Note: the PDK is modified. The flow below ran on IHP SG13G2 with a modified .lib file, in which the cells' delays, pin capacitances and power were randomly rescaled. The results are therefore not those of the original IHP SG13G2. The other PDK files (.lef, .gds, wire RC) are unchanged.

`config.mk`:
```
export PLATFORM = ihp-sg13g2
export DESIGN_NAME = mcycle_seq
export DESIGN_NICKNAME = d
export VERILOG_FILES = /design/src/rtl/mcycle_seq.sv
export SDC_FILE = /design/constraint.sdc
export NUM_CORES = 1
export LEC_CHECK = 0
export ABC_AREA = 0
export BUFFER_PORTS_ARGS = -buffer_cell sg13g2_buf_2
export CAP_MARGIN = 10
export CORE_AREA = 18 18 81 84
export CTS_BUF_LIST = sg13g2_buf_16
export CTS_CLUSTER_SIZE = 4
export DETAILED_ROUTE_END_ITERATION = 16
export DIE_AREA = 0 0 99 102
export HOLD_SLACK_MARGIN = 0.12
export LIB_FILES = /design/modified/sg13g2_stdcell_typ_1p20V_25C.lib
export PLACE_DENSITY = 0.57
export SLEW_MARGIN = 10
export SYNTH_ARGS = -nofsm -noshare
export SYNTH_HDL_FRONTEND = slang
export SYNTH_SLANG_ARGS = --single-unit
```
`constraint.sdc`:
```
create_clock -name clk -period 3.4 [get_ports clk]
set_input_delay 0.17 -clock clk [delete_from_list [all_inputs] [get_ports clk]]
set_output_delay 0.17 -clock clk [all_outputs]
set_load 0.05 [all_outputs]
```
`src/rtl/mcycle_seq.sv`:
```
// 8085 machine-cycle / T-state sequencer: owns instruction timing, bus strobes and register enables.
// Optional wait states: define MCYCLE_WAIT_EN to honour `ready` with TW insertion.
module mcycle_seq #(
  parameter int INSTSIZE = 13,
  parameter int INST_GO6 = 0,
  parameter int INST_DAD = 1,
  parameter int INST_HLT = 2,
  parameter int INST_DIO = 3,
  parameter int INST_CYL = 4,
  parameter int INST_CYH = 7,
  parameter int INST_RWL = 8,
  parameter int INST_RWH = 11
) (
  input  logic                clk,
  input  logic                rst,
  input  logic [INSTSIZE-1:0] chk_inst,
  input  logic                ready,
  output logic [2:0]          t_state,
  output logic [2:0]          m_cycle,
  output logic                ale,
  output logic                rd_n,
  output logic                wr_n,
  output logic                io_m,
  output logic                s1,
  output logic                s0,
  output logic                enb_code,
  output logic                enb_data,
  output logic                enb_rreg,
  output logic                enb_wreg,
  output logic                halted
);

  localparam logic [2:0] T_HALT = 3'd0, T1 = 3'd1, T2 = 3'd2, T3 = 3'd3,
                         T4 = 3'd4, T5 = 3'd5, T6 = 3'd6, T_WAIT = 3'd7;
  localparam logic [2:0] M1 = 3'd1, M2 = 3'd2, M3 = 3'd3, M4 = 3'd4, M5 = 3'd5;

  logic [2:0] t_state_r, m_cycle_r, t_next_s, m_next_s;
  logic       wb_pend_r, wb_next_s;
  logic       go6_s, dad_s, hlt_s, dio_s;
  logic [3:0] cycgo_s, cycrw_s;
  logic [2:0] end_t_s, end_m_s;
  logic       more_s, wr_s, dad_idle_s, strobe_s, ready_go_s;
  logic       unused_s;

  assign go6_s   = chk_inst[INST_GO6];
  assign dad_s   = chk_inst[INST_DAD];
  assign hlt_s   = chk_inst[INST_HLT];
  assign dio_s   = chk_inst[INST_DIO];
  assign cycgo_s = chk_inst[INST_CYH:INST_CYL];
  assign cycrw_s = chk_inst[INST_RWH:INST_RWL];

`ifdef MCYCLE_WAIT_EN
  assign ready_go_s = ready;
  assign unused_s   = ^chk_inst;
`else
  assign ready_go_s = 1'b1;
  assign unused_s   = ^{chk_inst, ready};
`endif

  // Where M1 goes when it finishes: halt wins over any extra cycles
  assign end_t_s = hlt_s ? T_HALT : T1;
  assign end_m_s = (!hlt_s && cycgo_s[0]) ? M2 : M1;

  assign dad_idle_s = dad_s && ((m_cycle_r == M2) || (m_cycle_r == M3));
  assign strobe_s   = (t_state_r == T2) || (t_state_r == T3) || (t_state_r == T_WAIT);

  // Per-Mn decode: direction of this cycle and whether another cycle follows
  always_comb begin
    more_s = 1'b0;
    wr_s   = 1'b0;
    case (m_cycle_r)
      M2:      begin more_s = cycgo_s[1]; wr_s = cycrw_s[0]; end
      M3:      begin more_s = cycgo_s[2]; wr_s = cycrw_s[1]; end
      M4:      begin more_s = cycgo_s[3]; wr_s = cycrw_s[2]; end
      M5:      begin more_s = 1'b0;       wr_s = cycrw_s[3]; end
      default: begin more_s = 1'b0;       wr_s = 1'b0;       end
    endcase
  end

  // State register
  always_ff @(posedge clk) begin
    if (rst) begin
      t_state_r <= T1;
      m_cycle_r <= M1;
      wb_pend_r <= 1'b0;
    end else begin
      t_state_r <= t_next_s;
      m_cycle_r <= m_next_s;
      wb_pend_r <= wb_next_s;
    end
  end

  // Next-state logic
  always_comb begin
    t_next_s  = t_state_r;
    m_next_s  = m_cycle_r;
    wb_next_s = wb_pend_r;
    case (t_state_r)
      T_HALT: t_next_s = T_HALT;
      T1:     t_next_s = T2;
      T2: begin
        // The pending write-back is consumed during M1 T2
        if (m_cycle_r == M1) wb_next_s = 1'b0;
        else                 wb_next_s = wb_pend_r;
        if (ready_go_s) t_next_s = T3;
        else            t_next_s = T_WAIT;
      end
      T_WAIT: begin
        if (ready_go_s) t_next_s = T3;
        else            t_next_s = T_WAIT;
      end
      T3: begin
        if (m_cycle_r == M1) begin
          t_next_s = T4;
        end else if (more_s) begin
          t_next_s = T1;
          m_next_s = m_cycle_r + 3'd1;
        end else begin
          t_next_s  = T1;
          m_next_s  = M1;
          wb_next_s = !wr_s && !dad_s;
        end
      end
      T4: begin
        if (go6_s) begin
          t_next_s = T5;
        end else begin
          t_next_s = end_t_s;
          m_next_s = end_m_s;
        end
      end
      T5: t_next_s = T6;
      T6: begin
        t_next_s = end_t_s;
        m_next_s = end_m_s;
      end
      default: begin
        t_next_s = T1;
        m_next_s = M1;
      end
    endcase
  end

  // Output decode of the current state
  always_comb begin
    ale      = 1'b0;
    rd_n     = 1'b1;
    wr_n     = 1'b1;
    io_m     = 1'b0;
    s1       = 1'b0;
    s0       = 1'b0;
    enb_code = 1'b0;
    enb_data = 1'b0;
    enb_rreg = 1'b0;
    enb_wreg = 1'b0;
    halted   = 1'b0;
    if (rst) begin
      halted = 1'b0;
    end else if (t_state_r == T_HALT) begin
      halted = 1'b1;
    end else if (m_cycle_r == M1) begin
      s1       = 1'b1;
      s0       = 1'b1;
      ale      = (t_state_r == T1);
      rd_n     = !strobe_s;
      enb_code = (t_state_r == T3);
      enb_rreg = ((t_state_r == T4) && (cycgo_s == 4'b0000) && !hlt_s) ||
                 ((t_state_r == T2) && wb_pend_r);
      enb_wreg = enb_rreg;
    end else if (dad_idle_s) begin
      s1 = 1'b0;
      s0 = 1'b0;
    end else begin
      ale  = (t_state_r == T1);
      io_m = (m_cycle_r == M3) && dio_s;
      if (wr_s) begin
        s0   = 1'b1;
        wr_n = !strobe_s;
      end else begin
        s1       = 1'b1;
        rd_n     = !strobe_s;
        enb_data = (t_state_r == T3);
      end
    end
  end

  assign t_state = t_state_r;
  assign m_cycle = m_cycle_r;

endmodule

```
`ihp-sg13g2_excerpts/config.mk`:
```
# From ihp-sg13g2/config.mk (excerpt)
# A value set with ?= is a default, which the design's own settings replace.
export DONT_USE_CELLS += \
sg13g2_lgcp_1 \
sg13g2_sighold \
sg13g2_slgcp_1 \
sg13g2_dfrbp_2
export MIN_ROUTING_LAYER    ?= Metal2
export MAX_ROUTING_LAYER    ?= Metal5
```
`ihp-sg13g2_excerpts/tech.lef`:
```
# From ihp-sg13g2/lef/sg13g2_tech.lef (excerpt)
LAYER Metal2
  TYPE ROUTING ;
  DIRECTION VERTICAL ;
  PITCH 0.48 ;
  WIDTH 0.20 ;
END Metal2
LAYER Metal3
  TYPE ROUTING ;
  DIRECTION HORIZONTAL ;
  PITCH 0.42 ;
  WIDTH 0.20 ;
END Metal3
LAYER Metal4
  TYPE ROUTING ;
  DIRECTION VERTICAL ;
  PITCH 0.48 ;
  WIDTH 0.20 ;
END Metal4
LAYER Metal5
  TYPE ROUTING ;
  DIRECTION HORIZONTAL ;
  PITCH 0.42 ;
  WIDTH 0.20 ;
END Metal5
# From ihp-sg13g2/lef/sg13g2_stdcell.lef (excerpt)
SITE CoreSite
  CLASS CORE ;
  SIZE 0.48 BY 3.78 ;
END CoreSite
```
`ihp-sg13g2_excerpts/setRC.tcl`:
```
# From ihp-sg13g2/setRC.tcl (excerpt)
# Resistance in kohm and capacitance in pF, per um of wire. Final timing uses extracted values instead.
set_layer_rc -layer Metal2 -resistance 2.53519E-03 -capacitance 1.69121E-04
set_layer_rc -layer Metal3 -resistance 1.54329E-03 -capacitance 1.82832E-04
set_layer_rc -layer Metal4 -resistance 6.31424E-04 -capacitance 1.66454E-04
set_layer_rc -layer Metal5 -resistance 6.84051E-04 -capacitance 8.57431E-05
set_wire_rc -signal -resistance 2.07259E-03 -capacitance 1.73072E-04
set_wire_rc -clock -resistance 2.48603E-03 -capacitance 1.44812E-04
```
`ihp-sg13g2_excerpts/modified/cells.lib`:
```
/* modified .lib: these are not the original PDK's values */
/* Excerpt of the modified library that the flow read. Cells: for some kinds of gate, the type with
   the most total area after synthesis (run 1). It also covers part of the worst setup path after
   layout (run 1). Delay tables are given for some arcs of that path, cut to the rows and columns
   near its slews and loads. Where several tables fit an arc's edges, the slowest sets its delay;
   tables that set no delay on this path are left out. Further tables are examples, with their first
   few index points only. Other cells, attributes and tables are omitted. */
/* /design/modified/sg13g2_stdcell_typ_1p20V_25C.lib (modified) */
library (sg13g2_stdcell_typ_1p20V_25C) {
  delay_model : table_lookup;
  capacitive_load_unit (1,pf);
  leakage_power_unit : "1pW";
  time_unit : "1ns";
  voltage_unit : "1V";
  nom_voltage : 1.2;
  power_lut_template (POWER_7x7ds1) {
    variable_1 : input_transition_time;
    variable_2 : total_output_net_capacitance;
  }
  lu_table_template (TIMING_DELAY_7x7ds1) {
    variable_1 : input_net_transition;
    variable_2 : total_output_net_capacitance;
  }
  power_lut_template (passive_POWER_7x1ds1) {
    variable_1 : input_transition_time;
  }
  cell (sg13g2_a21oi_1) {
    area : 9.072;
    cell_leakage_power : 64.1071;
    pin (Y) {
      direction : "output";
      function : "!((A1*A2)+B1)";
      internal_power () {
        related_pin : "B1";
        rise_power (POWER_7x7ds1) {
          index_1 ("0.0186, 0.0966");
          index_2 ("0.001, 0.0234");
          values ( \
            "0.00284417, 0.00341164", \
            "0.00276878, 0.00309601" \
          );
        }
      }
    }
    pin (A1) {
      direction : "input";
      capacitance : 0.0029235;
    }
    pin (A2) {
      direction : "input";
      capacitance : 0.00295801;
    }
    pin (B1) {
      direction : "input";
      capacitance : 0.00279194;
    }
  }
  cell (sg13g2_a22oi_1) {
    area : 10.8486;
    pin (Y) {
      direction : "output";
      function : "!((A1*A2)+(B1*B2))";
      timing () {
        related_pin : "A2";
        timing_sense : negative_unate;
        timing_type : combinational;
        when : "(A1 * B1)";
        cell_rise (TIMING_DELAY_7x7ds1) {
          index_1 ("0.0186, 0.0966");
          index_2 ("0.001, 0.0234");
          values ( \
            "0.0914732, 0.286333", \
            "0.136241, 0.336667" \
          );
        }
      }
    }
    pin (A1) {
      direction : "input";
      capacitance : 0.0030105;
    }
    pin (A2) {
      direction : "input";
      capacitance : 0.00300282;
    }
    pin (B1) {
      direction : "input";
      capacitance : 0.00294673;
    }
    pin (B2) {
      direction : "input";
      capacitance : 0.00292493;
    }
  }
  cell (sg13g2_and2_1) {
    area : 9.072;
    cell_leakage_power : 111.464;
    pin (X) {
      direction : "output";
      function : "(A*B)";
      timing () {
        related_pin : "A";
        timing_sense : positive_unate;
        timing_type : combinational;
        cell_rise (TIMING_DELAY_7x7ds1) {
          index_1 ("0.0186, 0.0966, 0.174");
          index_2 ("0.001, 0.0234, 0.039");
          values ( \
            "0.0775681, 0.158046, 0.209178", \
            "0.11523, 0.196847, 0.24789", \
            "0.139945, 0.222528, 0.273836" \
          );
        }
      }
    }
    pin (A) {
      direction : "input";
      capacitance : 0.00200862;
    }
    pin (B) {
      direction : "input";
      capacitance : 0.00200353;
    }
  }
  cell (sg13g2_buf_1) {
    area : 7.2576;
    cell_leakage_power : 86.0473;
    pin (X) {
      direction : "output";
      function : "A";
    }
    pin (A) {
      direction : "input";
      capacitance : 0.00210495;
    }
  }
  cell (sg13g2_buf_2) {
    area : 9.072;
    pin (X) {
      direction : "output";
      function : "A";
      timing () {
        related_pin : "A";
        timing_sense : positive_unate;
        timing_type : combinational;
        cell_rise (TIMING_DELAY_7x7ds1) {
          index_1 ("0.0186, 0.0966");
          index_2 ("0.0468, 0.078");
          values ( \
            "0.109796, 0.147871", \
            "0.143309, 0.181343" \
          );
        }
      }
    }
    pin (A) {
      direction : "input";
      capacitance : 0.00243591;
    }
  }
  cell (sg13g2_dfrbpq_1) {
    area : 48.9888;
    cell_leakage_power : 398.202;
    pin (Q) {
      direction : "output";
      function : "IQ";
      timing () {
        related_pin : "CLK";
        timing_sense : non_unate;
        timing_type : rising_edge;
        cell_rise (TIMING_DELAY_7x7ds1) {
          index_1 ("0.0186, 0.0966, 0.174");
          index_2 ("0.0234, 0.039, 0.0648");
          values ( \
            "0.305747, 0.365523, 0.464704", \
            "0.358389, 0.418325, 0.517011", \
            "0.393645, 0.453566, 0.552237" \
          );
        }
      }
    }
    pin (CLK) {
      direction : "input";
      capacitance : 0.00243732;
      internal_power () {
        rise_power (passive_POWER_7x1ds1) {
          index_1 ("0.0186, 0.0966, 0.174");
          values ( \
            "0.00839557, 0.00810198, 0.00812204" \
          );
        }
      }
    }
    pin (D) {
      direction : "input";
      capacitance : 0.00124927;
    }
    pin (RESET_B) {
      direction : "input";
      capacitance : 0.00447626;
    }
    ff (IQ,IQN) {
      clear : "RESET_B'";
      clocked_on : "CLK";
      next_state : "D";
    }
  }
  cell (sg13g2_inv_1) {
    area : 5.4432;
    cell_leakage_power : 51.6626;
    pin (Y) {
      direction : "output";
      function : "!(A)";
      timing () {
        related_pin : "A";
        timing_sense : negative_unate;
        timing_type : combinational;
        cell_rise (TIMING_DELAY_7x7ds1) {
          index_1 ("0.0186, 0.0966, 0.174");
          index_2 ("0.001, 0.0234");
          values ( \
            "0.031464, 0.129892", \
            "0.0609451, 0.19489", \
            "0.0756727, 0.246376" \
          );
        }
      }
    }
    pin (A) {
      direction : "input";
      capacitance : 0.00232263;
    }
  }
  cell (sg13g2_mux2_1) {
    area : 18.144;
    cell_leakage_power : 177.364;
    pin (X) {
      direction : "output";
      function : "(!S*A0)+(S*A1)";
      timing () {
        related_pin : "S";
        timing_sense : negative_unate;
        timing_type : combinational;
        when : "(A0 * !A1)";
        cell_fall (TIMING_DELAY_7x7ds1) {
          index_1 ("0.174, 0.3294");
          index_2 ("0.001, 0.0234, 0.039");
          values ( \
            "0.264774, 0.35504, 0.404905", \
            "0.306581, 0.396975, 0.446704" \
          );
        }
      }
    }
    pin (A0) {
      direction : "input";
      capacitance : 0.00322544;
    }
    pin (A1) {
      direction : "input";
      capacitance : 0.00334615;
    }
    pin (S) {
      direction : "input";
      capacitance : 0.00585836;
    }
  }
  cell (sg13g2_nand2_1) {
    area : 7.2576;
    pin (Y) {
      direction : "output";
      function : "!(A*B)";
      timing () {
        related_pin : "A";
        timing_sense : negative_unate;
        timing_type : combinational;
        cell_fall (TIMING_DELAY_7x7ds1) {
          index_1 ("0.0966, 0.174, 0.3294");
          index_2 ("0.001, 0.0234");
          values ( \
            "0.0656347, 0.205343", \
            "0.0815581, 0.249486", \
            "0.103334, 0.318872" \
          );
        }
      }
    }
    pin (A) {
      direction : "input";
      capacitance : 0.00271277;
    }
    pin (B) {
      direction : "input";
      capacitance : 0.00279943;
    }
  }
  cell (sg13g2_nand4_1) {
    area : 10.8864;
    cell_leakage_power : 46.7016;
    pin (Y) {
      direction : "output";
      function : "!(A*B*C*D)";
    }
    pin (A) {
      direction : "input";
      capacitance : 0.00269877;
    }
    pin (B) {
      direction : "input";
      capacitance : 0.00282972;
    }
    pin (C) {
      direction : "input";
      capacitance : 0.00284733;
    }
    pin (D) {
      direction : "input";
      capacitance : 0.00281938;
    }
  }
  cell (sg13g2_nor3_1) {
    area : 9.072;
    cell_leakage_power : 58.0013;
    pin (Y) {
      direction : "output";
      function : "!(A+B+C)";
      timing () {
        related_pin : "B";
        timing_sense : negative_unate;
        timing_type : combinational;
        cell_rise (TIMING_DELAY_7x7ds1) {
          index_1 ("0.0966, 0.174");
          index_2 ("0.001, 0.0234");
          values ( \
            "0.0993774, 0.307861", \
            "0.115796, 0.334887" \
          );
        }
      }
      internal_power () {
        related_pin : "C";
        rise_power (POWER_7x7ds1) {
          index_1 ("0.0186, 0.0966, 0.174");
          index_2 ("0.001, 0.0234");
          values ( \
            "0.00407281, 0.00452082", \
            "0.00388773, 0.00422668", \
            "0.00404919, 0.00415022" \
          );
        }
      }
    }
    pin (A) {
      direction : "input";
      capacitance : 0.00258944;
    }
    pin (B) {
      direction : "input";
      capacitance : 0.00259914;
    }
    pin (C) {
      direction : "input";
      capacitance : 0.00249293;
    }
  }
  cell (sg13g2_o21ai_1) {
    area : 9.072;
    cell_leakage_power : 83.5824;
    pin (Y) {
      direction : "output";
      function : "!((A1+A2)*B1)";
      timing () {
        related_pin : "A1";
        timing_sense : negative_unate;
        timing_type : combinational;
        cell_rise (TIMING_DELAY_7x7ds1) {
          index_1 ("0.0186, 0.0966");
          index_2 ("0.001, 0.0234");
          values ( \
            "0.112962, 0.37793", \
            "0.161139, 0.432694" \
          );
        }
      }
    }
    pin (A1) {
      direction : "input";
      capacitance : 0.00370871;
    }
    pin (A2) {
      direction : "input";
      capacitance : 0.00367466;
    }
    pin (B1) {
      direction : "input";
      capacitance : 0.00353059;
    }
  }
  cell (sg13g2_or2_1) {
    area : 9.072;
    cell_leakage_power : 55.1496;
    pin (X) {
      direction : "output";
      function : "(A+B)";
      timing () {
        related_pin : "A";
        timing_sense : positive_unate;
        timing_type : combinational;
        cell_rise (TIMING_DELAY_7x7ds1) {
          index_1 ("0.0186, 0.0966");
          index_2 ("0.001, 0.0234, 0.039");
          values ( \
            "0.0529847, 0.115001, 0.155828", \
            "0.0879186, 0.150426, 0.191303" \
          );
        }
      }
    }
    pin (A) {
      direction : "input";
      capacitance : 0.00264156;
    }
    pin (B) {
      direction : "input";
      capacitance : 0.00245792;
    }
  }
  cell (sg13g2_tiehi) {
    area : 7.2576;
    cell_leakage_power : 29.6137;
    pin (L_HI) {
      direction : "output";
      function : "1";
    }
  }
  cell (sg13g2_xnor2_1) {
    area : 14.5152;
    cell_leakage_power : 144.128;
    pin (Y) {
      direction : "output";
      function : "!(A^B)";
      timing () {
        related_pin : "A";
        timing_sense : non_unate;
        timing_type : combinational;
        cell_rise (TIMING_DELAY_7x7ds1) {
          index_1 ("0.0186, 0.0966");
          index_2 ("0.001, 0.0234");
          values ( \
            "0.0761545, 0.260981", \
            "0.114713, 0.306016" \
          );
        }
      }
    }
    pin (A) {
      direction : "input";
      capacitance : 0.00489096;
    }
    pin (B) {
      direction : "input";
      capacitance : 0.00442683;
    }
  }
}
```
# results with the modified .lib
* After elaboration in Yosys (flattened, before gate mapping)
Index checks and enable logic that the tools add are counted.
** Operators by class
- Add/sub/neg operators :: 1
- Equal/unequal tests :: 16
- Mux-type cells :: 56
- Reduce and logical (&&, ||, !) cells :: 22
** Operators with widths (count)
- two-way mux 1 bit :: 45
- case mux 3 bit (7 select lines) :: 1
- == test 3 bit, second input constant :: 6
- two-way mux 3 bit :: 5
- == test 3 x 2 -> 1 bit, second input constant :: 4
- case mux 3 bit (3 select lines) :: 1
- logical AND 1 bit :: 7
- == test 3 x 1 -> 1 bit, second input constant :: 2
- != test 2 bit, second input constant :: 3
- logical NOT 1 bit :: 4
- logical NOT 4 bit :: 1
- logical OR 1 bit :: 4
- case mux 1 bit (4 select lines) :: 1
- AND reduction 4 bit :: 1
- adder 3 x 1 -> 3 bit, second input constant :: 1
- logical NOT 3 bit :: 1
- case mux 1 bit (3 select lines) :: 1
- AND reduction 3 bit :: 1
- nonzero test 3 bit :: 1
- two-way mux 2 bit :: 1
- != test 2 x 1 -> 1 bit, second input constant :: 1
- case mux 1 bit (2 select lines) :: 1
- nonzero test 2 bit :: 1
- OR reduction 2 bit :: 1
** Storage, ports and cells
- Register bits after elaboration :: 7
- Input port bits :: 16
- Output and inout port bits :: 17
- Word-level logic and storage cells :: 98

* Logic depth before layout (Yosys ltp)
Gate-level depths: netlist (run 1).
- Word-level depth :: 9
- Gate-level depth with buffers :: 6
- Gate-level depth less buffers :: 5

* Worst setup path after synthesis (run 1)
OpenSTA, ideal clock, no wires.
- Path type :: reg2out
- Start :: register t_state_r[1] (netlist: t_state[1])
- End :: output port enb_wreg
- Arrival :: 1.870 ns
- Data required time :: 3.230 ns
- Slack :: 1.360 ns
- Stages on the path, launching flop included :: 7
- Buffers on the path :: 2
- Cell sequence :: dfrbpq_1 -> buf_1 -> nand2_1 -> nor2_1 -> a21oi_1 -> nor4_1 -> buf_1
** Between the ends
- Cells in the longest elaborated chain, start to end :: 7
** RTL lines
- start: declaration :: RTL line 37 : logic [2:0] t_state_r, m_cycle_r, t_next_s, m_next_s;
- start signal: assignment :: RTL line 87 : t_state_r <= t_next_s;
- == test 3 bit :: RTL line 167 : enb_rreg = ((t_state_r == T4) && (cycgo_s == 4'b0000) && !hlt_s) ||
- logical AND 1 bit (2 in series) :: RTL line 167
- logical OR 1 bit :: RTL line 167
- two-way mux 1 bit
- two-way mux 1 bit * (2 in series)
- end: declaration :: RTL line 29 : output logic enb_wreg,
Every way passes the cells marked *; elsewhere a longest branch is shown, timed or not.

* Worst setup path in the final report (run 1)
- Start :: register m_cycle_r[0] (netlist: m_cycle[0])
- End :: output port enb_data
** Between the ends
- Cells in the longest elaborated chain, start to end :: 7
** RTL lines
- start: declaration :: RTL line 37
- start signal: assignment :: RTL line 88 : m_cycle_r <= m_next_s;
- == test 3 bit or == test 3 x 2 -> 1 bit (tied branches) :: RTL line 71, 64
- case mux 1 bit (4 select lines) or logical OR 1 bit (tied branches) :: RTL line 71, 64
- two-way mux 1 bit or logical AND 1 bit (tied branches) :: RTL line 176, 64
- two-way mux 1 bit :: RTL line 170 : end else if (dad_idle_s) begin
- two-way mux 1 bit * :: RTL line 161 : end else if (m_cycle_r == M1) begin
- two-way mux 1 bit * :: RTL line 159 : end else if (t_state_r == T_HALT) begin
- two-way mux 1 bit * :: RTL line 157 : if (rst) begin
- end: declaration :: RTL line 27 : output logic enb_data,
Marked as above.

* Cells and area after synthesis (run 1), for the excerpt's cell types
** Cells by type
- dfrbpq_1 :: count 7, area 342.9 um2
- nor3_1 :: count 9, area 81.6 um2
- a21oi_1 :: count 7, area 63.5 um2
- mux2_1 :: count 3, area 54.4 um2
- nand4_1 :: count 5, area 54.4 um2
- a22oi_1 :: count 4, area 43.4 um2
- and2_1 :: count 4, area 36.3 um2
- o21ai_1 :: count 4, area 36.3 um2
- nand2_1 :: count 4, area 29.0 um2
- buf_1 :: count 3, area 21.8 um2
- or2_1 :: count 2, area 18.1 um2
- inv_1 :: count 3, area 16.3 um2
- xnor2_1 :: count 1, area 14.5 um2
- buf_2 :: count 1, area 9.1 um2
- tiehi :: count 1, area 7.3 um2
- other types (15) :: count 30, area 306.6 um2
- total :: count 88, area 1135.7 um2

* Worst setup path after layout (run 1), arc by arc
Extracted parasitics: loads include the wires, and delays are computed at the effective capacitance, not at the whole load.
** Launch
- Path type :: reg2out
- Clock arrival at the launching flip-flop :: 0.0998 ns
** Arc by arc
- dfrbpq_1 :: arc CLK to Q, edge in and out rise to rise, input wire delay 0.0000 ns, slew at the input 0.0160 ns, fanout 8, load 0.0427 pF, cell delay 0.3773 ns, arrival at the output 0.4771 ns
- mux2_1 :: arc S to X, edge in and out rise to fall, input wire delay 0.0007 ns, slew at the input 0.2453 ns, fanout 1, load 0.0044 pF, cell delay 0.2975 ns, arrival at the output 0.7753 ns
- a22oi_1 :: arc A2 to Y, edge in and out fall to rise, input wire delay 0.0000 ns, slew at the input 0.0522 ns, fanout 4, load 0.0180 pF, cell delay 0.2600 ns, arrival at the output 1.0354 ns
- nand2_1 :: arc A to Y, edge in and out rise to fall, input wire delay 0.0002 ns, slew at the input 0.2729 ns, fanout 2, load 0.0086 pF, cell delay 0.1622 ns, arrival at the output 1.1978 ns
- nor3_1 :: arc B to Y, edge in and out fall to rise, input wire delay 0.0001 ns, slew at the input 0.1229 ns, fanout 1, load 0.0036 pF, cell delay 0.1291 ns, arrival at the output 1.3270 ns
- buf_2 :: arc A to X, edge in and out rise to rise, input wire delay 0.0000 ns, slew at the input 0.0952 ns, fanout 1, load 0.0528 pF, cell delay 0.1495 ns, arrival at the output 1.4765 ns
** End of the path
- Arrival :: 1.4773 ns
- Data required time :: 3.2300 ns
- Slack :: 1.7527 ns

# results with the modified .lib
==> impl_metrics.xml, run 1 <==
<?xml version="1.0" encoding="UTF-8"?>
<metrics>
  <group name="outcome">
    <metric name="run_status" unit="">complete, no violations</metric>
  </group>
  <group name="layout">
    <metric name="layout.cell_area.non_filler" unit="sq mm">0.001584</metric>
    <metric name="nNetsFinal" unit="">144</metric>
    <metric name="synthToLayoutAreaGrowth" unit="%">39.46</metric>
    <metric name="n_fill_cell" unit="">275</metric>
    <metric name="post_route_cells_drive_above_1_share" unit="%">31.50</metric>
    <metric name="insertedDiodeCount" unit="">0</metric>
  </group>
  <group name="timing">
    <metric name="timing.final.max_slew_violations" unit="">0</metric>
    <metric name="hold-worst-slack" unit="ns">0.3252</metric>
    <metric name="number_of_max_fanout_violations_in_the_final_report" unit="">0</metric>
    <metric name="timing_hold_violations_final" unit="">0</metric>
    <metric name="setup-violations-final" unit="">0</metric>
    <metric name="max_freq" unit="GHz">0.6070</metric>
    <metric name="min_period_over_period" unit="%">48.45</metric>
    <metric name="clock_skew" unit="ns">0.0006649</metric>
    <metric name="worstMarginPinSlew" unit="ns">0.3051</metric>
    <metric name="timing.slew.headroom" unit="%">87.83</metric>
    <metric name="final.min_clock_period" unit="ns">1.647</metric>
    <metric name="fin_setup_tns" unit="ns">0</metric>
    <metric name="grt_setup_unrepaired" unit="">false</metric>
  </group>
  <group name="cts">
    <metric name="postCtsResizedCells" unit="">0</metric>
    <metric name="hold_buffers" unit="">0</metric>
    <metric name="numCtsBuffers" unit="">3</metric>
    <metric name="master_cell_of_the_clock_root_buffer" unit="">buf_16</metric>
    <metric name="tritoncts_clock_tree" unit="">done</metric>
    <metric name="clock_latency" unit="ns">0.10</metric>
    <metric name="clock_tree.htree_level_count" unit="">1</metric>
    <metric name="cts_max_path_buffers" unit="">2</metric>
    <metric name="cts.repair_timing.setup_buffer_count" unit="">0</metric>
    <metric name="cts.clk_slew.worst_paths" unit="ns">0.02</metric>
    <metric name="tritoncts_num_sinks" unit="">7</metric>
  </group>
  <group name="routing">
    <metric name="drt-vias-per-instance" unit="">5.591</metric>
    <metric name="drc_errors" unit="">0</metric>
    <metric name="iteration_0_drc_markers" unit="">65</metric>
    <metric name="detail_route.wirelength" unit="um">2831</metric>
    <metric name="dr_total_vias" unit="">710</metric>
    <metric name="ant_nets" unit="">0</metric>
    <metric name="avgRoutedWirePerCell" unit="um">22.29</metric>
    <metric name="first_pass_iters" unit="">4</metric>
  </group>
  <group name="placed_design">
    <metric name="portBuffers" unit="">30</metric>
    <metric name="detailed_place.area" unit="sq mm">0.001442</metric>
    <metric name="place.gp.congestion" unit="">0.4700</metric>
    <metric name="place_hpwl" unit="um">2302</metric>
  </group>
  <group name="critical_path">
    <metric name="crit_path_top_delay_cell" unit="">dfrbpq_1</metric>
    <metric name="path_buf_inv" unit="">1</metric>
    <metric name="critPathMaxFanout" unit="">8</metric>
    <metric name="max_stage_delay" unit="ns">0.38</metric>
    <metric name="crit_path_start_kind" unit="">register</metric>
    <metric name="worst_path_dominant_cell_family" unit="">flip-flops</metric>
    <metric name="data_required_critical_path" unit="ns">3.23</metric>
    <metric name="r2r_slack" unit="ns">1.88</metric>
    <metric name="critPathKind" unit="">reg -&gt; out</metric>
    <metric name="path_cells" unit="">mux2_1, a22oi_1, nand2_1, nor3_1, buf_2</metric>
    <metric name="critical_path.endpoint_type" unit="">output port</metric>
    <metric name="timing.critical_path.arrival" unit="ns">1.48</metric>
  </group>
  <group name="logic_synthesis">
    <metric name="post_synth_instance_area" unit="sq mm">0.001136</metric>
    <metric name="post_synth_main_area_contributors" unit="">dfrbpq_1, nor3_1, a21oi_1</metric>
    <metric name="synth-main-ff-cell" unit="">dfrbpq_1</metric>
    <metric name="synth_top_area_share" unit="%">30.20</metric>
    <metric name="synth-seq-area-share" unit="%">30.20</metric>
    <metric name="synth_most_common_cell" unit="">nor3_1</metric>
    <metric name="ys_types" unit="">30</metric>
    <metric name="syn_avg_cell_area" unit="sq um">12.91</metric>
    <metric name="synth_common_cells" unit="">nor3_1, nor2_1, a21oi_1, dfrbpq_1</metric>
    <metric name="yosysTopAreaCell" unit="">dfrbpq_1</metric>
    <metric name="syn-instance-count" unit="">88</metric>
    <metric name="yosysWarningCount" unit="">1</metric>
    <metric name="yosys_register_bits" unit="">7</metric>
  </group>
  <group name="global_route">
    <metric name="grt_util_metal2" unit="%">10.63</metric>
    <metric name="overall_global_routing_usage" unit="%">3.984</metric>
    <metric name="vias_in_the_first_global_route" unit="">707</metric>
    <metric name="gr-usage-metal3" unit="%">5.797</metric>
    <metric name="initial_antenna_violation_count" unit="">0</metric>
    <metric name="grt_remaining_overflow" unit="">0</metric>
    <metric name="top_usage_layer" unit="">Metal2</metric>
    <metric name="grt_start_max_net_pins" unit="">9</metric>
    <metric name="grt_util_metal4" unit="%">0</metric>
    <metric name="grt_first_pass_wirelength" unit="um">4420</metric>
  </group>
  <group name="floorplanning">
    <metric name="design.die.area" unit="sq mm">0.01010</metric>
    <metric name="core" unit="sq mm">0.004010</metric>
    <metric name="floorplan.initialDensity" unit="%">28.33</metric>
    <metric name="ioPinCount" unit="">33</metric>
    <metric name="tap_cells" unit="">0</metric>
    <metric name="placement_rows" unit="">17</metric>
    <metric name="chipHeight" unit="um">102</metric>
    <metric name="die_width" unit="um">99</metric>
  </group>
  <group name="power_and_ir_drop">
    <metric name="p_leak" unit="nW">84.90</metric>
    <metric name="power_density" unit="mW/mm^2">254.8</metric>
    <metric name="design_power_total" unit="uW">403.6</metric>
    <metric name="vdd_ir_drop_max" unit="mV">1.291</metric>
  </group>
  <group name="hold_path">
    <metric name="hp-class" unit="">in -&gt; reg</metric>
  </group>
  <group name="run">
    <metric name="drv.max_cap_violation_count" unit="">0</metric>
  </group>
</metrics>
## path summary, 6_finish.rpt
check / cells after the start / from / endpoint
worst max-delay path: 5 / m_cycle[0] / enb_data
worst min-delay path: 3 / chk_inst[0] / t_state[2]
worst max register to register: 5 / m_cycle[0] / wb_pend_r
worst min register to register: 2 / m_cycle[1] / m_cycle[1]
## cell type report
cell class	instances	area, sq um	area share, %
multi-input cells	71	720.3	45.48
flip-flops and latches	7	342.9	21.65
repair buffers	33	293.9	18.56
clock buffers	3	136.1	8.591
tie cells	7	50.80	3.207
inverters	5	34.47	2.176
clock inverters	1	5.443	0.3436
## kinds of logic (layout without fill, tap and decap cells)
kind of cell / Yosys count / in the layout / share of synthesized area (%)
compound gates: 16 / 16 / 13.89
xor+xnor: 1 / 1 / 1.278
buf+inv: 9 / 42 / 5.752
flops: 7 / 7 / 30.20
mux: 3 / 3 / 4.793
other cells: 1 / 7 / 0.6391
simple gates: 51 / 51 / 43.46
## power breakdown
part | switching [mW] | internal [mW] | total, mW
logic | 0.0559 | 0.0390 | 0.0949
registers | 0.00695 | 0.0897 | 0.0967
clock network | 0.0314 | 0.181 | 0.212
## routing by layer
layer	share of wire, %	vias up	routed length, um
Metal3	41	6	1173
Metal2	58	314	1633
Metal1	-	390	-
Metal5	0	-	0
Metal4	0.85	0	24
## flip-flops by register name, indices dropped and copies added (netlist names)
| register | cells |
|---|---|
| t_state | 3 |
| m_cycle | 3 |
| wb_pend_r | 1 |
## worst min-delay path, cell delays in order
cell     delay (ns)
buf_2          0.06
a22oi_1        0.10
nor2_1         0.04
## placed cells by master (no fill, tap or decap), types with 2 or more instances in the layout
cell type   n
buf_2      30
nor3_1      9
nor2_1      8
a21oi_1     7
dfrbpq_1    7
tiehi       7
nor2b_1     5
nand4_1     5
inv_1       4
and2_1      4
nand2_1     4
a22oi_1     4
o21ai_1     4
mux2_1      3
nand2b_1    3
buf_16      3
buf_1       3
nor4_1      2
nor2b_2     2
or2_1       2
## per-stage QoR
stage               cells  setup WS (ns)  util (%)
floorplan              94          1.360         -
global placement      123          1.888     35.97
detailed placement    123          1.873     35.97
CTS                   127          1.758     39.50
global route          127          1.631     39.50
finish                127          1.753     39.50
Power figures use the tool's default switching activity.
==> inputs of run 2 (changes only) <==
- clock period: 3.4 -> 1.6 ns (I/O delays scaled with it)
# results with the modified .lib
==> run 2 against run 1 <==
Compared with the run above: final cell count up 3.9%; register-to-register slack worse by 1.7 ns; cell area up 4.4%; sequential share of layout area down 0.57 points; wire length up 8.5%; total power up 120%; die area unchanged; critical endpoint is now m_cycle[0]; largest power group unchanged; highest routed layer unchanged.
==> impl_metrics.xml, run 2 (synthesis gave the netlist of run 1 again) <==
<?xml version="1.0" encoding="UTF-8"?>
<metrics>
  <group name="layout">
    <metric name="layout.core_utilization" unit="%">41.22</metric>
    <metric name="final_cell_mix" unit="">buf_2, nor2_1, buf_1</metric>
    <metric name="synthToLayoutAreaGrowth" unit="%">45.53</metric>
    <metric name="insertedDiodeCount" unit="">0</metric>
    <metric name="post_route_cells_drive_above_1_share" unit="%">35.61</metric>
    <metric name="mostFrequentLayoutCell" unit="">buf_2</metric>
    <metric name="n_fill_cell" unit="">276</metric>
    <metric name="nNetsFinal" unit="">149</metric>
  </group>
  <group name="floorplanning">
    <metric name="design.die.area" unit="sq mm">0.01010</metric>
    <metric name="chipHeight" unit="um">102</metric>
    <metric name="core" unit="sq mm">0.004010</metric>
    <metric name="ioPinCount" unit="">33</metric>
    <metric name="placement_rows" unit="">17</metric>
    <metric name="floorplan.initialDensity" unit="%">28.33</metric>
    <metric name="die_width" unit="um">99</metric>
    <metric name="tap_cells" unit="">0</metric>
  </group>
  <group name="routing">
    <metric name="first_pass_iters" unit="">4</metric>
    <metric name="dr_total_vias" unit="">743</metric>
    <metric name="drc_errors" unit="">0</metric>
    <metric name="avgRoutedWirePerCell" unit="um">23.28</metric>
    <metric name="iteration_0_drc_markers" unit="">62</metric>
    <metric name="ant_nets" unit="">0</metric>
    <metric name="detail_route.wirelength" unit="um">3073</metric>
    <metric name="drt-vias-per-instance" unit="">5.629</metric>
  </group>
  <group name="placed_design">
    <metric name="portBuffers" unit="">30</metric>
    <metric name="place_hpwl" unit="um">2461</metric>
    <metric name="place.gp.congestion" unit="">0.5084</metric>
  </group>
  <group name="cts">
    <metric name="cts.clk_slew.worst_paths" unit="ns">0.02</metric>
    <metric name="tritoncts_clock_tree" unit="">done</metric>
    <metric name="postCtsResizedCells" unit="">0</metric>
    <metric name="clock_latency" unit="ns">0.10</metric>
    <metric name="clock_tree.htree_level_count" unit="">1</metric>
    <metric name="cts.repair_timing.setup_buffer_count" unit="">0</metric>
    <metric name="hold_buffers" unit="">0</metric>
    <metric name="numCtsBuffers" unit="">3</metric>
    <metric name="master_cell_of_the_clock_root_buffer" unit="">buf_16</metric>
    <metric name="tritoncts_num_sinks" unit="">7</metric>
    <metric name="cts_max_path_buffers" unit="">2</metric>
  </group>
  <group name="global_route">
    <metric name="grt_first_pass_wirelength" unit="um">4939</metric>
    <metric name="initial_antenna_violation_count" unit="">0</metric>
    <metric name="grt_start_max_net_pins" unit="">9</metric>
    <metric name="grt_remaining_overflow" unit="">0</metric>
    <metric name="vias_in_the_first_global_route" unit="">789</metric>
    <metric name="overall_global_routing_usage" unit="%">4.558</metric>
  </group>
  <group name="hold_path">
    <metric name="holdCritStartpoint" unit="">chk_inst[0]</metric>
    <metric name="hp-class" unit="">in -&gt; reg</metric>
    <metric name="worst_hold_path.num_cells" unit="">3</metric>
  </group>
  <group name="critical_path">
    <metric name="critPathKind" unit="">reg -&gt; reg</metric>
    <metric name="critical_path.endpoint_type" unit="">register</metric>
    <metric name="crit_path_start_kind" unit="">register</metric>
    <metric name="worst_setup_path_startpoint" unit="">m_cycle[0]</metric>
    <metric name="timing.critical_path.arrival" unit="ns">1.30</metric>
    <metric name="critPathMaxFanout" unit="">8</metric>
    <metric name="data_required_critical_path" unit="ns">1.49</metric>
    <metric name="timing.reg2reg.worst_path_depth" unit="">5</metric>
    <metric name="r2r_slack" unit="ns">0.19</metric>
    <metric name="regToRegStartpoint" unit="">m_cycle[0]</metric>
  </group>
  <group name="timing">
    <metric name="final.min_clock_period" unit="ns">1.412</metric>
    <metric name="setup-violations-final" unit="">0</metric>
    <metric name="timing.final.max_slew_violations" unit="">0</metric>
    <metric name="fin_setup_tns" unit="ns">0</metric>
    <metric name="grt_setup_unrepaired" unit="">false</metric>
    <metric name="hold-worst-slack" unit="ns">0.2515</metric>
    <metric name="number_of_max_fanout_violations_in_the_final_report" unit="">0</metric>
    <metric name="min_period_over_period" unit="%">88.24</metric>
    <metric name="timing_hold_violations_final" unit="">0</metric>
    <metric name="timing.slew.headroom" unit="%">86.42</metric>
    <metric name="clock_skew" unit="ns">0.0001501</metric>
    <metric name="max_freq" unit="GHz">0.7083</metric>
    <metric name="worstMarginPinSlew" unit="ns">0.3406</metric>
  </group>
  <group name="power_and_ir_drop">
    <metric name="power_density" unit="mW/mm^2">528.9</metric>
    <metric name="vdd_ir_drop_max" unit="mV">6.017</metric>
    <metric name="design_power_total" unit="uW">874.2</metric>
    <metric name="p_leak" unit="nW">82.86</metric>
  </group>
  <group name="outcome">
    <metric name="run_status" unit="">complete, no violations</metric>
  </group>
  <group name="run">
    <metric name="drv.max_cap_violation_count" unit="">0</metric>
  </group>
</metrics>
==> run 2: cell count changes in the layout (fill, tap and decap cells not counted), moves of 2 or more <==
cell / before / now
nor3_1: 9 / 7
dfrbpq_2: 0 / 3
buf_1: 3 / 8
dfrbpq_1: 7 / 4
nor3_2: 0 / 2
==> run 2: stage by stage <==
stage	setup WS (ns)	cell area, sq um	instances
floorplan	-0.03015	1212	94
global placement	0.2233	1511	128
detailed placement	0.2005	1511	128
CTS	0.1884	1653	132
global route	0.02014	1653	132
finish	0.1881	1653	132
==> run 2: path summary, 6_finish.rpt <==
check | endpoint
worst max-delay path | m_cycle[0]
worst min-delay path | t_state[2]
worst max register to register | m_cycle[0]
worst min register to register | m_cycle[1]
==> run 2: area by class of cell <==
class / instances / area, sq um / share of cell area [%]
sequential: 7 / 348.4 / 21.08
timing repair buffer: 38 / 330.2 / 19.98
inverter: 5 / 36.29 / 2.195
clock buffer: 3 / 136.1 / 8.233
tie: 7 / 50.80 / 3.074
clock inverter: 1 / 5.443 / 0.3293
multi-input combinational: 71 / 745.7 / 45.12
==> run 2: per-layer routing <==
metal	vias up	global-route usage (%)	routed length, um
Metal4	0	0	24
Metal1	399	-	-
Metal5	-	0	0
Metal2	340	11.99	1727
Metal3	4	6.763	1321
==> run 2: power breakdown <==
| group | internal, mW | switching, mW | total [mW] |
|---|---|---|---|
| clock network | 0.384 | 0.0693 | 0.453 |
| logic | 0.0900 | 0.134 | 0.224 |
| registers | 0.191 | 0.00625 | 0.197 |
| total | 0.665 | 0.209 | 0.874 |
==> run 2: critical path: stages, from the launching register on <==
cell      delay [ns]
dfrbpq_2        0.32
inv_4           0.08
or3_1           0.22
a22oi_1         0.28
a21oi_1         0.12
o21ai_1         0.19
==> inputs of run 3 (changes only) <==
- SKIP_LAST_GASP: not set -> 1
- clock period: 1.6 -> 1.8 ns (I/O delays scaled with it)
# results with the modified .lib
==> run 3 against run 2 <==
Compared with the run above: sequential power fell by 7%; combinational power fell by 20%; total power fell by 13%; global-route usage fell by 0.34 points; non-clock buffer count fell by 5; count of clock-buffer cells in the layout did not move; maximum frequency fell by 4.0%; critical path type unchanged; largest cell class unchanged; highest routed layer unchanged.
==> impl_metrics.xml, run 3 (synthesis gave the netlist of run 1 again) <==
<?xml version="1.0" encoding="UTF-8"?>
<metrics>
  <group name="layout">
    <metric name="n_fill_cell" unit="">269</metric>
    <metric name="insertedDiodeCount" unit="">0</metric>
    <metric name="layout.core_utilization" unit="%">39.82</metric>
    <metric name="post_route_cells_drive_above_1_share" unit="%">33.07</metric>
    <metric name="nNetsFinal" unit="">144</metric>
    <metric name="final_cell_mix" unit="">buf_2, nor3_1, nor2_1, a21oi_1, tiehi</metric>
    <metric name="mostFrequentLayoutCell" unit="">buf_2</metric>
    <metric name="synthToLayoutAreaGrowth" unit="%">40.57</metric>
  </group>
  <group name="critical_path">
    <metric name="crit_path_start_kind" unit="">register</metric>
    <metric name="critical_path.endpoint_type" unit="">register</metric>
    <metric name="data_required_critical_path" unit="ns">1.70</metric>
    <metric name="critPathMaxFanout" unit="">8</metric>
    <metric name="path_buf_inv" unit="">1</metric>
    <metric name="timing.critical_path.arrival" unit="ns">1.37</metric>
    <metric name="path_cells" unit="">inv_1, nor2_1, a22oi_1, and2_1, o21ai_1</metric>
    <metric name="critPathKind" unit="">reg -&gt; reg</metric>
    <metric name="crit_path_top_delay_cell" unit="">dfrbpq_1</metric>
    <metric name="max_stage_delay" unit="ns">0.36</metric>
    <metric name="timing.reg2reg.worst_path_depth" unit="">5</metric>
    <metric name="worst_path_dominant_cell_family" unit="">flip-flops</metric>
    <metric name="r2r_slack" unit="ns">0.33</metric>
    <metric name="regToRegStartpoint" unit="">t_state[0]</metric>
    <metric name="critical_path.reg2reg.endpoint" unit="">m_cycle[0]</metric>
  </group>
  <group name="routing">
    <metric name="dr_total_vias" unit="">711</metric>
    <metric name="detailroute.wirelength.metal4" unit="um">46</metric>
    <metric name="first_pass_iters" unit="">4</metric>
    <metric name="avgRoutedWirePerCell" unit="um">22.46</metric>
    <metric name="ant_nets" unit="">0</metric>
    <metric name="route.metal3.wl" unit="um">1261</metric>
    <metric name="iteration_0_drc_markers" unit="">57</metric>
    <metric name="wl_metal2" unit="um">1544</metric>
    <metric name="drt-vias-per-instance" unit="">5.598</metric>
    <metric name="drc_errors" unit="">0</metric>
    <metric name="detail_route.wirelength" unit="um">2852</metric>
    <metric name="topRoutingLayerUsed" unit="">Metal4</metric>
  </group>
  <group name="cts">
    <metric name="tritoncts_clock_tree" unit="">done</metric>
    <metric name="hold_buffers" unit="">0</metric>
    <metric name="cts.repair_timing.setup_buffer_count" unit="">0</metric>
    <metric name="numCtsBuffers" unit="">3</metric>
    <metric name="cts_max_path_buffers" unit="">2</metric>
    <metric name="postCtsResizedCells" unit="">0</metric>
    <metric name="tritoncts_num_sinks" unit="">7</metric>
    <metric name="master_cell_of_the_clock_root_buffer" unit="">buf_16</metric>
    <metric name="cts.clk_slew.worst_paths" unit="ns">0.02</metric>
    <metric name="clock_latency" unit="ns">0.10</metric>
    <metric name="clock_tree.htree_level_count" unit="">1</metric>
  </group>
  <group name="hold_path">
    <metric name="hp-class" unit="">in -&gt; reg</metric>
    <metric name="min_delay_worst_endpoint" unit="">t_state[2]</metric>
    <metric name="holdCritStartpoint" unit="">chk_inst[0]</metric>
    <metric name="worst_hold_path.num_cells" unit="">3</metric>
  </group>
  <group name="run">
    <metric name="drv.max_cap_violation_count" unit="">0</metric>
  </group>
  <group name="power_and_ir_drop">
    <metric name="combinationalPowerShare" unit="%">23.6</metric>
    <metric name="part_of_the_total_power_dissipated_in_sequential_elements" unit="%">24.0</metric>
    <metric name="clock_power_share" unit="%">52.3</metric>
    <metric name="power_density" unit="mW/mm^2">476.7</metric>
    <metric name="p_int" unit="uW">584.4</metric>
    <metric name="netSwitchingPower" unit="uW">176.6</metric>
    <metric name="design_power_total" unit="uW">761.1</metric>
    <metric name="p_leak" unit="nW">85.60</metric>
    <metric name="vdd_ir_drop_max" unit="mV">5.005</metric>
    <metric name="swShare" unit="%">23.20</metric>
  </group>
  <group name="floorplanning">
    <metric name="design.die.area" unit="sq mm">0.01010</metric>
    <metric name="core" unit="sq mm">0.004010</metric>
    <metric name="chipHeight" unit="um">102</metric>
    <metric name="die_width" unit="um">99</metric>
    <metric name="floorplan.initialDensity" unit="%">28.33</metric>
    <metric name="tap_cells" unit="">0</metric>
    <metric name="ioPinCount" unit="">33</metric>
    <metric name="placement_rows" unit="">17</metric>
  </group>
  <group name="global_route">
    <metric name="overall_global_routing_usage" unit="%">4.214</metric>
    <metric name="grt_remaining_overflow" unit="">0</metric>
    <metric name="vias_in_the_first_global_route" unit="">748</metric>
    <metric name="grt_first_pass_wirelength" unit="um">4622</metric>
    <metric name="grt_start_max_net_pins" unit="">9</metric>
    <metric name="initial_antenna_violation_count" unit="">0</metric>
  </group>
  <group name="placed_design">
    <metric name="place_hpwl" unit="um">2302</metric>
    <metric name="portBuffers" unit="">30</metric>
    <metric name="place.gp.congestion" unit="">0.4899</metric>
  </group>
  <group name="timing">
    <metric name="setup-violations-final" unit="">0</metric>
    <metric name="max_freq" unit="GHz">0.6803</metric>
    <metric name="clock_skew" unit="ns">0.0004734</metric>
    <metric name="timing.final.max_slew_violations" unit="">0</metric>
    <metric name="final.min_clock_period" unit="ns">1.470</metric>
    <metric name="timing_hold_violations_final" unit="">0</metric>
    <metric name="grt_setup_unrepaired" unit="">false</metric>
    <metric name="min_period_over_period" unit="%">81.67</metric>
    <metric name="worstMarginPinSlew" unit="ns">0.2909</metric>
    <metric name="number_of_max_fanout_violations_in_the_final_report" unit="">0</metric>
    <metric name="fin_setup_tns" unit="ns">0</metric>
    <metric name="timing.slew.headroom" unit="%">88.40</metric>
  </group>
  <group name="outcome">
    <metric name="run_status" unit="">complete, no violations</metric>
  </group>
</metrics>
-- run 3: cell count changes in the layout (fill, tap and decap cells not counted) --
cell / delta
inv_1: +1
nor3_1: +2
inv_2: -1
dfrbpq_1: +2
nor3_2: -2
buf_1: -5
dfrbpq_2: -2
-- run 3: layout make-up --
class / instances / area, sq um / area share [%]
inverter: 5 / 34.47 / 2.159
clock inverter: 1 / 5.443 / 0.3409
sequential: 7 / 344.7 / 21.59
clock buffer: 3 / 136.1 / 8.523
timing repair buffer: 33 / 293.9 / 18.41
tie: 7 / 50.80 / 3.182
multi-input combinational: 71 / 731.2 / 45.80
-- run 3: per-stage QoR --
stage,instances,worst slack (ns),hold WS (ns),instance area (sq um)
after detailed placement,123,0.3894,0.3569,1455
after floorplan,94,0.07690,0.2656,1192
final,127,0.3300,0.2487,1597
after CTS,127,0.3238,0.2457,1597
after global routing,127,0.1817,0.2672,1597
after global placement,123,0.3624,0.3515,1455
-- run 3: per-layer routing --
layer	GRT usage [%]	vias to the layer above
Metal2	10.95	309
Metal5	0	-
Metal1	-	390
Metal4	0	0
Metal3	6.355	12
-- run 3: worst register-to-register path: cells and delay by family (launching register included) --
family / cells / stage delay (ns)
AO/OA/AOI/OAI: 2 / 0.36
buffers and inverters: 1 / 0.28
flip-flops: 1 / 0.36
AND/OR/NAND/NOR: 2 / 0.26
-- run 3: worst max path at each step --
stage / cells after the start / to / start / slack (ns)
floorplan: 5 / s0 / m_cycle[1] / 0.08
global placement: 5 / m_cycle[0] / t_state[0] / 0.36
detailed placement: 5 / wb_pend_r / m_cycle[0] / 0.39
CTS: 5 / enb_data / m_cycle[0] / 0.32
global route: 5 / m_cycle[0] / t_state[0] / 0.18
finish: 5 / m_cycle[0] / t_state[0] / 0.33
-- run 3: power by group through the flow --
stage	Clock, mW	Sequential, mW	Combinational [mW]
2_1_floorplan	0	0.196	0.108
3_3_place_gp	0	0.184	0.178
5_1_grt	0.410	0.185	0.196
3_5_place_dp	0	0.183	0.179
4_1_cts	0.403	0.183	0.180
6_report	0.398	0.183	0.180
